--- src/rtl/rand_pkg.sv ---
// Shared types and helpers for the random-number arbiter and its picker.
package rand_pkg;

   typedef enum logic [1:0] {
      IDLE  = 2'd0,
      STEP  = 2'd1,
      GRANT = 2'd2,
      ACK   = 2'd3
   } rand_state_t;

   localparam int unsigned RAND_W_DEF = 8;
   localparam int unsigned STEPS_MAX  = 15;
   localparam int unsigned REQ_MAX    = 8;

   // One-hot vector with bit idx set; callers cast down to their requester count.
   function automatic logic [REQ_MAX-1:0] onehot(input int unsigned idx);
      return {{(REQ_MAX-1){1'b0}}, 1'b1} << idx;
   endfunction

endpackage

--- src/rtl/rand_arbiter_rr_pick.sv ---
// Combinational round-robin picker: first set req bit after ptr, wrapping at NUM_REQ.
module rr_pick #(
   parameter  int unsigned NUM_REQ = 4,
   localparam int unsigned IW      = $clog2(NUM_REQ)
) (
   input  logic [NUM_REQ-1:0] req,
   input  logic [IW-1:0]      ptr,
   output logic [IW-1:0]      winner,
   output logic               valid
);

   // Search ptr+1, ptr+2, ... and keep the first hit.
   always_comb begin
      int unsigned idx;
      idx    = '0;
      winner = '0;
      valid  = 1'b0;
      for (int unsigned i = 1; i <= NUM_REQ; i++) begin
         idx = (32'(ptr) + i) % NUM_REQ;
         if (!valid && req[IW'(idx)]) begin
            valid  = 1'b1;
            winner = IW'(idx);
         end
      end
   end

endmodule

--- src/rtl/rand_arbiter.sv ---
// Round-robin arbiter sharing one LFSR among NUM_REQ requesters. Each grant
// advances the LFSR STEPS times, then returns its value with a one-cycle ack.
// Optional macro RAND_ARBITER_FREE_RUN_EN: LFSR also advances every IDLE cycle.
module rand_arbiter
   import rand_pkg::*;
#(
   parameter  int unsigned NUM_REQ = 4,
   parameter  int unsigned RAND_W  = RAND_W_DEF,
   parameter  int unsigned STEPS   = 2,
   localparam int unsigned IW      = $clog2(NUM_REQ)
) (
   input  logic               Clk,
   input  logic               Reset,
   input  logic [NUM_REQ-1:0] req,
   input  logic [RAND_W-1:0]  lfsr_random,
   output logic               lfsr_en,
   output logic [NUM_REQ-1:0] ack,
   output logic [IW-1:0]      grant_id,
   output logic [RAND_W-1:0]  rand_out,
   output logic               busy
);

   localparam int unsigned CW = $clog2(STEPS_MAX + 1);

   rand_state_t        state_q, state_d;
   logic [CW-1:0]      cnt_q, cnt_d;
   logic [IW-1:0]      ptr_q, ptr_d;
   logic [IW-1:0]      grant_id_q, grant_id_d;
   logic [RAND_W-1:0]  rand_out_q, rand_out_d;
   logic [NUM_REQ-1:0] ack_q, ack_d;

   logic [IW-1:0]      pick_idx;
   logic               pick_valid;

   rr_pick #(.NUM_REQ(NUM_REQ)) u_pick (
      .req    (req),
      .ptr    (ptr_q),
      .winner (pick_idx),
      .valid  (pick_valid)
   );

   // State and datapath registers; reset leaves requester 0 with top priority.
   always_ff @(posedge Clk) begin
      if (Reset) begin
         state_q    <= IDLE;
         cnt_q      <= '0;
         ptr_q      <= IW'(NUM_REQ - 1);
         grant_id_q <= '0;
         rand_out_q <= '0;
         ack_q      <= '0;
      end else begin
         state_q    <= state_d;
         cnt_q      <= cnt_d;
         ptr_q      <= ptr_d;
         grant_id_q <= grant_id_d;
         rand_out_q <= rand_out_d;
         ack_q      <= ack_d;
      end
   end

   // Next-state and datapath updates: latch winner, count steps, capture value.
   always_comb begin
      state_d    = state_q;
      cnt_d      = cnt_q;
      ptr_d      = ptr_q;
      grant_id_d = grant_id_q;
      rand_out_d = rand_out_q;
      ack_d      = '0;
      unique case (state_q)
         IDLE: begin
            if (pick_valid) begin
               grant_id_d = pick_idx;
               cnt_d      = CW'(STEPS - 1);
               state_d    = STEP;
            end
         end
         STEP: begin
            if (cnt_q == '0) state_d = GRANT;
            else             cnt_d   = cnt_q - CW'(1);
         end
         GRANT: begin
            rand_out_d = lfsr_random;
            ack_d      = NUM_REQ'(onehot(32'(grant_id_q)));
            ptr_d      = grant_id_q;
            state_d    = ACK;
         end
         ACK:     state_d = IDLE;
         default: state_d = IDLE;
      endcase
   end

   // Moore outputs decoded from the current state.
   always_comb begin
      lfsr_en = 1'b0;
      busy    = 1'b1;
      unique case (state_q)
         IDLE: begin
            busy = 1'b0;
`ifdef RAND_ARBITER_FREE_RUN_EN
            lfsr_en = 1'b1;
`else
            lfsr_en = 1'b0;
`endif
         end
         STEP:    lfsr_en = 1'b1;
         default: lfsr_en = 1'b0;
      endcase
   end

   assign ack      = ack_q;
   assign grant_id = grant_id_q;
   assign rand_out = rand_out_q;

endmodule
--- config.mk ---
export PLATFORM = asap7
export DESIGN_NAME = rand_arbiter
export DESIGN_NICKNAME = d
export VERILOG_FILES = /design/src/rtl/rand_pkg.sv /design/src/rtl/rand_arbiter_rr_pick.sv /design/src/rtl/rand_arbiter.sv
export SDC_FILE = /design/constraint.sdc
export NUM_CORES = 1
export LEC_CHECK = 0
export ABC_AREA = 1
export BUFFER_PORTS_ARGS = -buffer_cell BUFx2_ASAP7_75t_R
export CORE_MARGIN = 1.2
export CORE_UTILIZATION = 54
export CORNER = BC
export DETAILED_ROUTE_END_ITERATION = 12
export GPL_TIMING_DRIVEN = 0
export PLACE_DENSITY = 0.8
export SYNTH_ARGS = -nofsm -noshare
export SYNTH_HDL_FRONTEND = slang
export SYNTH_SLANG_ARGS = --single-unit
--- constraint.sdc ---
# times in ps, capacitances in fF
create_clock -name Clk -period 230 [get_ports Clk]
set_input_delay 46 -clock Clk [delete_from_list [all_inputs] [get_ports Clk]]
set_output_delay 46 -clock Clk [all_outputs]
set_load 1 [all_outputs]
==> impl_results.md, run 1 <==
- Run status: completed
- Critical path fanouts, max: 4
- Maximum vdd drop: 0.0106 V
- Endpoint of the most critical register-to-register path: cnt_q[1]
- Insertion delay of the later-clocked pin in the worst-skew pair: 35 ps
- End of the critical path: lfsr_en
- Hold buffer count at CTS: 0
- Root Buffer Master: BUFx2_ASAP7_75t_R
- Leakage power: 0.0138 uW
- Area growth from synthesis to layout: 18.8%
- Final antenna diode count: 0
- Clock Power Share: 0.140
- Via count: 1218
- Most common cell after layout, fill and taps aside: BUFx2_ASAP7_75t_R
- Switching power share of the total: 0.372
- Post-DR vias/cell: 5.59
- Cts bufs inserted: 3
- R2r setup slk: 41 ps
- Final Skew: 2.98 ps
- Leading cell types in the layout, fill and taps excluded: BUFx2_ASAP7_75t_R, INVx1_ASAP7_75t_R, DFFHQNx1_ASAP7_75t_R
- Post-CTS repair timing setup buffer count: 0
- Mapped Nets: 161
- Bufs on Longest Clock Path: 2
- RSZ-0062 raised after global routing: no
- Pin slew with the least headroom to its limit: 49.9 ps
- Ratio of total power to cell area: 19700 nW/um^2
- Placer's final routability congestion estimate: 0.465
- CTS Sinks: 22
- Average detailed-routed wire length per instance: 1.39 um
- Worst EP arrival: 145 ps
- Area of the multi-input gates: 9.67 sq um
- Detailed router's first-iteration violation count: 3
- Gate count after technology mapping: 147
- Max Freq: 5240 MHz
- Final Cell Area: 21.7 sq um
- Filler instances: 174
- Start-to-end type of the worst setup path: register to output port
- Worst slew slack as a fraction of its limit: 0.844
- Remaining antenna violation count after routing: 0
- First element of the critical path: state_q[0]
- Detailed Place HPWL: 258 um
- Fraction of power consumed by sequential logic: 0.433
- Synth Register Bits: 22
- Total of max-cap violations: 0
- Post-Syn Area: 18.3 sq um
- Critical path startpoint category: register
- Number of endpoints failing setup at the final stage: 0
- FF-to-FF path depth: 10
- Fraction of the yosys area taken by sequential cells: 0.351
- Final hold vios: 0
- Clock tree from TritonCTS: done
- Aggregate negative setup slack: 0 ps
- Worst flop-to-flop path startpoint: ptr_q[0]
- I/O pin count: 30
- Core Rows: 20
- Vertical die dimension: 8.21 um
- Placeable core region: 30.9 sq um
- Portion of total power attributed to combinational logic: 0.426
- Drt first pass iters: 2
- Maximum number of pins on one net before global-route repair: 12
- Gates resized, CTS repair: 0
- Mean instance size in the synthesized netlist: 0.124 sq um
- Number of DRC violations after detailed routing: 0
- Worst-path clk slew: 26 ps
- Horizontal extent of the die: 8.21 um
- Aggregate global routing overflow: 0
- Final cycle utilization of the critical path: 0.830
- Slew Limit Fails: 0
- Int Pwr: 268 uW
- Port-buffer cells: 28
- Path class of the lowest-slack min-delay path: primary input to register
- Layout cell share with drive strength beyond 1: 0.438
- Net count, final: 194
- Sequential cell area: 6.42 sq um
- Required time of the critical path: 184 ps
- Placed cell areas: 21.5 sq um
- Number of warning messages in the yosys log: 1
- Maximum level of the CTS H-tree: 1
- Sort of element at the end of the critical path: output port
- Vias in the first global route: 1222
- Total die area: 67.5 sq um
- Global-route usage over all layers: 0.0576
- Final wirelength: 304 um
- Starting density of the core: 0.591
- Distinct cell type count after synthesis: 23
- Wire length of the first global-routing pass: 509 um
- Sw power: 159 uW
- Final min period: 191 ps
-- sequential cells by signal (all words and copies together), names as in the netlist --
name	count
cnt_q	4
rand_out	8
grant_id	2
state_q	2
ack	4
ptr_q	2
-- power by group through the flow --
stage               Combinational, uW  Sequential (uW)  Clock (uW)
global placement                  180              191           0
CTS                               184              186        60.8
finish                            182              185        60.0
detailed placement                183              191           0
global route                      191              187        64.8
floorplan                         154              190           0
-- stage by stage --
step                worst slack [ps]  power [uW]  hold WS (ps)  cells  utilization
floorplan                       52.5         344          40.1    147            -
global placement                36.8         371          42.2    215        0.694
detailed placement              34.1         375          43.3    215        0.694
CTS                             39.2         430          23.2    218        0.701
global route                    33.2         443          21.9    218        0.701
finish                          39.2         428          23.5    218        0.701
-- cell type report --
class                      instances  share of cell area
buffer                             4              0.0222
clock buffer                       3              0.0101
inverter                          33              0.0780
multi-input combinational         88               0.446
sequential                        22               0.296
tap                               40              0.0538
timing repair buffer              28              0.0941
-- per-layer routing --
| layer | global-route usage | up-vias | wire length (um) |
|---|---|---|---|
| M1 | - | 516 | - |
| M2 | 0.117 | 626 | 113 |
| M3 | 0.118 | 57 | 145 |
| M4 | 0.0177 | 19 | 23 |
| M5 | 0.0290 | 0 | 21 |
| M6 | 0 | 0 | 0 |
| M7 | 0 | - | 0 |
-- logic make-up (layout without fill, tap and decap cells) --
| logic type | after synthesis | in the layout | share of synthesized area |
|---|---|---|---|
| flops | 22 | 22 | 0.351 |
| buf+inv | 37 | 68 | 0.119 |
| simple gates | 43 | 43 | 0.256 |
| compound gates | 42 | 42 | 0.247 |
| xor+xnor | 3 | 3 | 0.0264 |
-- worst max-delay path, cell delays in order, from the launching register on --
cell,delay (ps)
DFFHQNx1_ASAP7_75t_R,43
INVx1_ASAP7_75t_R,14
NAND2x1_ASAP7_75t_R,19
INVx2_ASAP7_75t_R,15
BUFx2_ASAP7_75t_R,18
-- cells in the mapped netlist, drive strengths merged --
cell    count  area share
INV        33       0.093
NAND2      23        0.15
DFFHQN     22        0.35
OA21       19        0.11
NOR2       11       0.053
AOI21      10       0.064
AO21        6       0.029
OAI21       5       0.032
BUF         4       0.026
AND2        3       0.014
AND3        3       0.014
NAND3       2       0.018
XNOR2       2       0.018
AOI211      1      0.0096
NOR3        1      0.0088
OA211       1      0.0064
XOR2        1      0.0088
-- worst min path at each step --
stage / from / endpoint / cells past startpoint
2_1_floorplan: grant_id[0] / ack[1] / 1
3_3_place_gp: grant_id[0] / ack[1] / 1
3_5_place_dp: grant_id[0] / ack[1] / 1
4_1_cts: lfsr_random[3] / rand_out[3] / 2
5_1_grt: lfsr_random[0] / rand_out[0] / 2
6_report: lfsr_random[1] / rand_out[1] / 2
Power figures use the tool's default switching activity.
==> inputs of run 2 (changes only) <==
- ABC_AREA: 1 -> 0
- CORE_UTILIZATION: 54 -> 53
- clock period: 230 -> 190 ps (I/O delays scaled with it)
==> impl_results.md, run 2 <==
- Synth Register Bits: 22
- Number of flip-flops under the largest register name: 8
- Aggregate global routing overflow: 0
- Required time of the critical path: 152 ps
- Port-buffer cells: 28
- Launch instance of the worst min-delay path: Reset
- I/O pin count: 30
- RSZ-0062 raised after global routing: no
- Via count: 1207
- CTS Sinks: 22
- Fraction of the yosys area taken by sequential cells: 0.411
- Critical path fanouts, max: 10
- Leading cell types in the layout, fill and taps excluded: BUFx2_ASAP7_75t_R, INVx1_ASAP7_75t_R, DFFHQNx1_ASAP7_75t_R
- Start-to-end type of the worst setup path: register to output port
- Placer's final routability congestion estimate: 0.492
- Root Buffer Master: BUFx2_ASAP7_75t_R
- Final wirelength: 291 um
- Primary FF master, synth: DFFHQNx1_ASAP7_75t_R
- Hold buffer count at CTS: 0
- Number of endpoints failing setup at the final stage: 0
- FF-to-FF path depth: 5
- Portion of total power attributed to combinational logic: 0.286
- Critical path startpoint category: register
- Number of warning messages in the yosys log: 1
- First element of the critical path: state_q[1]
- Final antenna diode count: 0
- Aggregate negative setup slack: 0 ps
- Area growth from synthesis to layout: 22.4%
- Insertion delay of the later-clocked pin in the worst-skew pair: 36 ps
- Net count, final: 175
- Leakage power: 0.0118 uW
- Async SR Flop Fraction: 0
- Sort of element at the end of the critical path: output port
- Gate count after technology mapping: 128
- Average detailed-routed wire length per instance: 1.47 um
- Sw power: 124 uW
- Core Rows: 19
- Switching power share of the total: 0.309
- Global-route usage over all layers: 0.0621
- Cts bufs inserted: 3
- Wire length of the first global-routing pass: 482 um
- Maximum vdd drop: 0.00910 V
- Area of the multi-input gates: 7.22 sq um
- Run status: completed
- Layout cell share with drive strength beyond 1: 0.438
- Worst slew slack as a fraction of its limit: 0.892
- Worst flop-to-flop path startpoint: ptr_q[0]
- Filler instances: 147
- Final min period: 183 ps
- Detailed-routed wire length on M3: 143 um
- Final Skew: 3.15 ps
- Worst-path clk slew: 30 ps
- Remaining antenna violation count after routing: 0
- Leading cell type by number of instances after synthesis: INVx1_ASAP7_75t_R
- Library cell occupying the most area in the post-synthesis netlist: DFFHQNx1_ASAP7_75t_R
- Drt first pass iters: 2
- Vias in the first global route: 1177
- Maximum level of the CTS H-tree: 1
- Final WS setup: 6.58 ps
- Int Pwr: 277 uW
- Most common cell after layout, fill and taps aside: BUFx2_ASAP7_75t_R
- Detailed Place HPWL: 231 um
- Max Freq: 5450 MHz
- Mapped Nets: 142
- Post-DR vias/cell: 6.10
- Pin slew with the least headroom to its limit: 34.5 ps
- Total of max-cap violations: 0
- Final cycle utilization of the critical path: 0.965
- Post-Syn Area: 15.6 sq um
- Slew Limit Fails: 0
- Mean instance size in the synthesized netlist: 0.122 sq um
- Maximum number of pins on one net before global-route repair: 14
- Ranking of synthesized cells by area: DFFHQNx1_ASAP7_75t_R, OA211x2_ASAP7_75t_R, INVx1_ASAP7_75t_R
- Number of stages on the worst hold path: 2
- Post-synth top cells: INVx1_ASAP7_75t_R, DFFHQNx1_ASAP7_75t_R, OA211x2_ASAP7_75t_R, OR3x1_ASAP7_75t_R, AO21x1_ASAP7_75t_R
- Post-synth top area share: 0.411
- Final hold vios: 0
- Starting density of the core: 0.569
- Number of DRC violations after detailed routing: 0
- Total die area: 61.2 sq um
- Fraction of power consumed by sequential logic: 0.510
- Clock Power Share: 0.204
- Bufs on Longest Clock Path: 2
- Distinct cell type count after synthesis: 28
- M4 wire len: 21 um
- Ratio of total power to cell area: 21000 nW/um^2
- Clock tree from TritonCTS: done
- Path class of the lowest-slack min-delay path: primary input to register
- Vertical die dimension: 7.83 um
- Place WS: 16.2 ps
- Placeable core region: 27.4 sq um
- Sequential cell area: 6.42 sq um
- Worst EP arrival: 145 ps
- Horizontal extent of the die: 7.83 um
- Detailed router's first-iteration violation count: 38
- M2 layer wirelength in the final routing: 99 um
run 2: changes by cell type after synthesis, moves of 2 or more:
| cell | delta |
|---|---|
| OA21x2_ASAP7_75t_R | -13 |
| OR3x1_ASAP7_75t_R | +12 |
| NAND2x2_ASAP7_75t_R | -11 |
| OA211x2_ASAP7_75t_R | +11 |
| AOI21x1_ASAP7_75t_R | -9 |
| NAND2x1_ASAP7_75t_R | -8 |
| NOR2x1_ASAP7_75t_R | -8 |
| OR4x1_ASAP7_75t_R | +5 |
| OAI21x1_ASAP7_75t_R | -4 |
| AND4x1_ASAP7_75t_R | +2 |
| BUFx6f_ASAP7_75t_R | +2 |
| XNOR2x2_ASAP7_75t_R | -2 |
run 2: cell families after synthesis:
logic type             count (synthesis)  synth area share
buffers and inverters                 36             0.126
and+or+nand+nor                       39             0.240
AOI/OAI and AO/OA                     31             0.222
DFF                                   22             0.411
run 2: worst paths after layout:
| path | to | slack [ps] |
|---|---|---|
| worst max register to register | grant_id[1] | 39 |
| worst max-delay path | busy | 7 |
| worst min register to register | ack[0] | 42 |
| worst min-delay path | state_q[0] | 6 |
run 2: metal layers:
metal,share of wire,global-route usage,vias up
M1,-,-,493
M2,0.34,0.125,625
M3,0.49,0.122,64
M4,0.072,0.0186,25
M5,0.089,0.0395,0
M6,0,0,0
M7,0,0,-
run 2: repair_timing:
item,in CTS,in global routing
resized for setup,0,3
setup buffers,0,0
setup endpoints to repair,0,2
run 2: critical path: stages, from the launching register on:
cell and delay [ps]:
DFFHQNx1_ASAP7_75t_R 38, BUFx2_ASAP7_75t_R 23, BUFx4f_ASAP7_75t_R 22, NAND2x1_ASAP7_75t_R 11
BUFx2_ASAP7_75t_R 14
run 2: through the flow:
step	std cells	util	hold slack [ps]	area, sq um	total power [uW]
6_report	198	0.696	6.12	19.1	401
5_1_grt	198	0.696	5.31	19.1	412
4_1_cts	198	0.694	6.33	19.0	399
3_5_place_dp	194	0.684	43.2	18.7	325
3_3_place_gp	194	0.684	42.3	18.7	323
2_1_floorplan	128	-	40.1	15.6	296
run 2: power by group through the flow:
| stage | clock network, uW | registers [uW] | logic [uW] |
|---|---|---|---|
| 3_5_place_dp | 0 | 212 | 113 |
| 5_1_grt | 86.1 | 206 | 120 |
| 3_3_place_gp | 0 | 211 | 112 |
| 2_1_floorplan | 0 | 210 | 86.0 |
| 6_report | 81.9 | 204 | 115 |
| 4_1_cts | 81.0 | 204 | 114 |
run 2: layout make-up:
class                      instances  share of cell area
tap                               38              0.0580
multi-input combinational         70               0.378
buffer                             6              0.0328
clock buffer                       3              0.0115
clock inverter                     1             0.00382
sequential                        22               0.336
timing repair buffer              28               0.107
inverter                          30              0.0733
==> inputs of run 3 (changes only) <==
- SYNTH_HIERARCHICAL: default -> 1
- SYNTH_MINIMUM_KEEP_SIZE: default -> 0
==> impl_results.md, run 3 <==
- Net count, final: 155
- Ranking of synthesized cells by area: DFFHQNx1_ASAP7_75t_R, INVx1_ASAP7_75t_R, BUFx12f_ASAP7_75t_R
- Detailed Place HPWL: 204 um
- Starting density of the core: 0.567
- Worst EP arrival: 141 ps
- Maximum level of the CTS H-tree: 1
- Critical path startpoint category: register
- Gates resized, CTS repair: 0
- Total die area: 60.6 sq um
- Sort of element at the end of the critical path: output port
- Final antenna diode count: 0
- Post-synth top area share: 0.417
- Placer's final routability congestion estimate: 0.465
- Post-DR vias/cell: 5.67
- Distinct cell type count after synthesis: 30
- Maximum vdd drop: 0.00840 V
- Buffers & Inverters on Critical Path: 3
- Remaining antenna violation count after routing: 0
- Pin slew with the least headroom to its limit: 37.9 ps
- Worst slew slack as a fraction of its limit: 0.882
- Largest delay share family, worst path: flip-flops
- Port-buffer cells: 29
- Aggregate global routing overflow: 0
- Library cell occupying the most area in the post-synthesis netlist: DFFHQNx1_ASAP7_75t_R
- Path class of the lowest-slack min-delay path: primary input to register
- Most common cell after layout, fill and taps aside: BUFx2_ASAP7_75t_R
- Mapped Nets: 121
- Bufs on Longest Clock Path: 2
- Async SR Flop Fraction: 0
- Via count: 1010
- Placeable core region: 27.1 sq um
- Clock tree from TritonCTS: done
- Core Rows: 19
- Number of flip-flops under the largest register name: 8
- Post-Syn Area: 15.4 sq um
- Primary FF master, synth: DFFHQNx1_ASAP7_75t_R
- Ratio of total power to cell area: 20000 nW/um^2
- Place WS: 16.0 ps
- Detailed router's first-iteration violation count: 38
- Mean instance size in the synthesized netlist: 0.144 sq um
- Horizontal extent of the die: 7.79 um
- Start-to-end type of the worst setup path: register to output port
- Layout cell share with drive strength beyond 1: 0.464
- RSZ-0062 raised after global routing: no
- Ordered list of cells on the worst path: BUFx12f > INVx5 > AND2x2 > BUFx2
- CP max stage delay: 46 ps
- Insertion delay of the later-clocked pin in the worst-skew pair: 36 ps
- Aggregate negative setup slack: 0 ps
- Final min period: 179 ps
- Filler instances: 146
- Vertical die dimension: 7.79 um
- Final hold vios: 0
- Wire length of the first global-routing pass: 432 um
- Number of warning messages in the yosys log: 33
- Drt first pass iters: 3
- Master of the slowest instance on the critical path: DFFHQNx1_ASAP7_75t_R
- Number of endpoints failing setup at the final stage: 0
- Area growth from synthesis to layout: 22.8%
- Worst-path clk slew: 28 ps
- Leakage power: 0.0116 uW
- Final WS setup: 11.2 ps
- Total of max-cap violations: 0
- Cts bufs inserted: 3
- Vias in the first global route: 1051
- Max Freq: 5590 MHz
- Final cycle utilization of the critical path: 0.941
- Synth Register Bits: 22
- Leading cell type by number of instances after synthesis: INVx1_ASAP7_75t_R
- Final wirelength: 250 um
- Critical path fanouts, max: 10
- Leading cell types in the layout, fill and taps excluded: BUFx2_ASAP7_75t_R, INVx1_ASAP7_75t_R, DFFHQNx1_ASAP7_75t_R
- I/O pin count: 30
- Maximum number of pins on one net before global-route repair: 14
- Fraction of the yosys area taken by sequential cells: 0.417
- Gate count after technology mapping: 107
- Required time of the critical path: 152 ps
- Post-CTS repair timing setup buffer count: 0
- CTS Sinks: 22
- Slew Limit Fails: 0
- Average detailed-routed wire length per instance: 1.40 um
- Hold buffer count at CTS: 0
- Run status: completed
- Number of DRC violations after detailed routing: 0
- Final Total Pwr: 378 uW
- Global-route usage over all layers: 0.0557
- Root Buffer Master: BUFx2_ASAP7_75t_R
- Final Skew: 2.69 ps
- Post-synth top cells: INVx1_ASAP7_75t_R, DFFHQNx1_ASAP7_75t_R, NAND2x1_ASAP7_75t_R, OA211x2_ASAP7_75t_R
run 3: cell count changes in the layout (fill, tap and decap cells not counted), sizes merged, moves of 3 or more:
cell	change
OA211	-7
OA21	-4
AO22	+7
OR4	-4
OR3	-10
AO21	-3
NOR2	-3
run 3: path summary, 6_finish.rpt:
check	startpoint	endpoint	slack (ps)	cells past startpoint
worst max-delay path	state_q[0]	lfsr_en	11	4
worst min-delay path	Reset	state_q[0]	11	2
worst max register to register	ptr_q[1]	grant_id[1]	29	6
worst min register to register	ptr_q[1]	ptr_q[1]	39	1
run 3: metrics by stage:
step	instance area, sq um	util	std cells	hold slack [ps]
after detailed placement	18.6	0.685	174	37.2
final	18.9	0.696	178	11.0
after global routing	18.9	0.696	178	10.7
after global placement	18.6	0.685	174	37.3
after floorplan	15.4	-	107	32.7
after CTS	18.9	0.696	178	10.7
run 3: cell families after synthesis:
kind of cell    after synthesis  synth area share
compound gates               30             0.265
buf+inv                      32             0.155
flops                        22             0.417
simple gates                 23             0.163
run 3: power by group:
group          internal [uW]  switching [uW]
Combinational           49.5            47.2
Clock                   24.6            55.9
Sequential               191            9.85
run 3: cell type report:
cell class / instances / area (sq um) / share of cell area
Buffer: 4 / 0.933 / 0.0494
Clock buffer: 3 / 0.219 / 0.0116
Clock inverter: 1 / 0.0729 / 0.00386
Inverter: 28 / 1.44 / 0.0764
Multi-Input combinational cell: 53 / 6.59 / 0.349
Sequential cell: 22 / 6.42 / 0.340
Tap cell: 38 / 1.11 / 0.0586
Timing Repair Buffer: 29 / 2.11 / 0.112
run 3: routing by layer:
layer  wire [um]  track usage
M4            20       0.0229
M5            13       0.0235
M7             0            0
M6             0            0
M2            91        0.112
M3           125        0.114
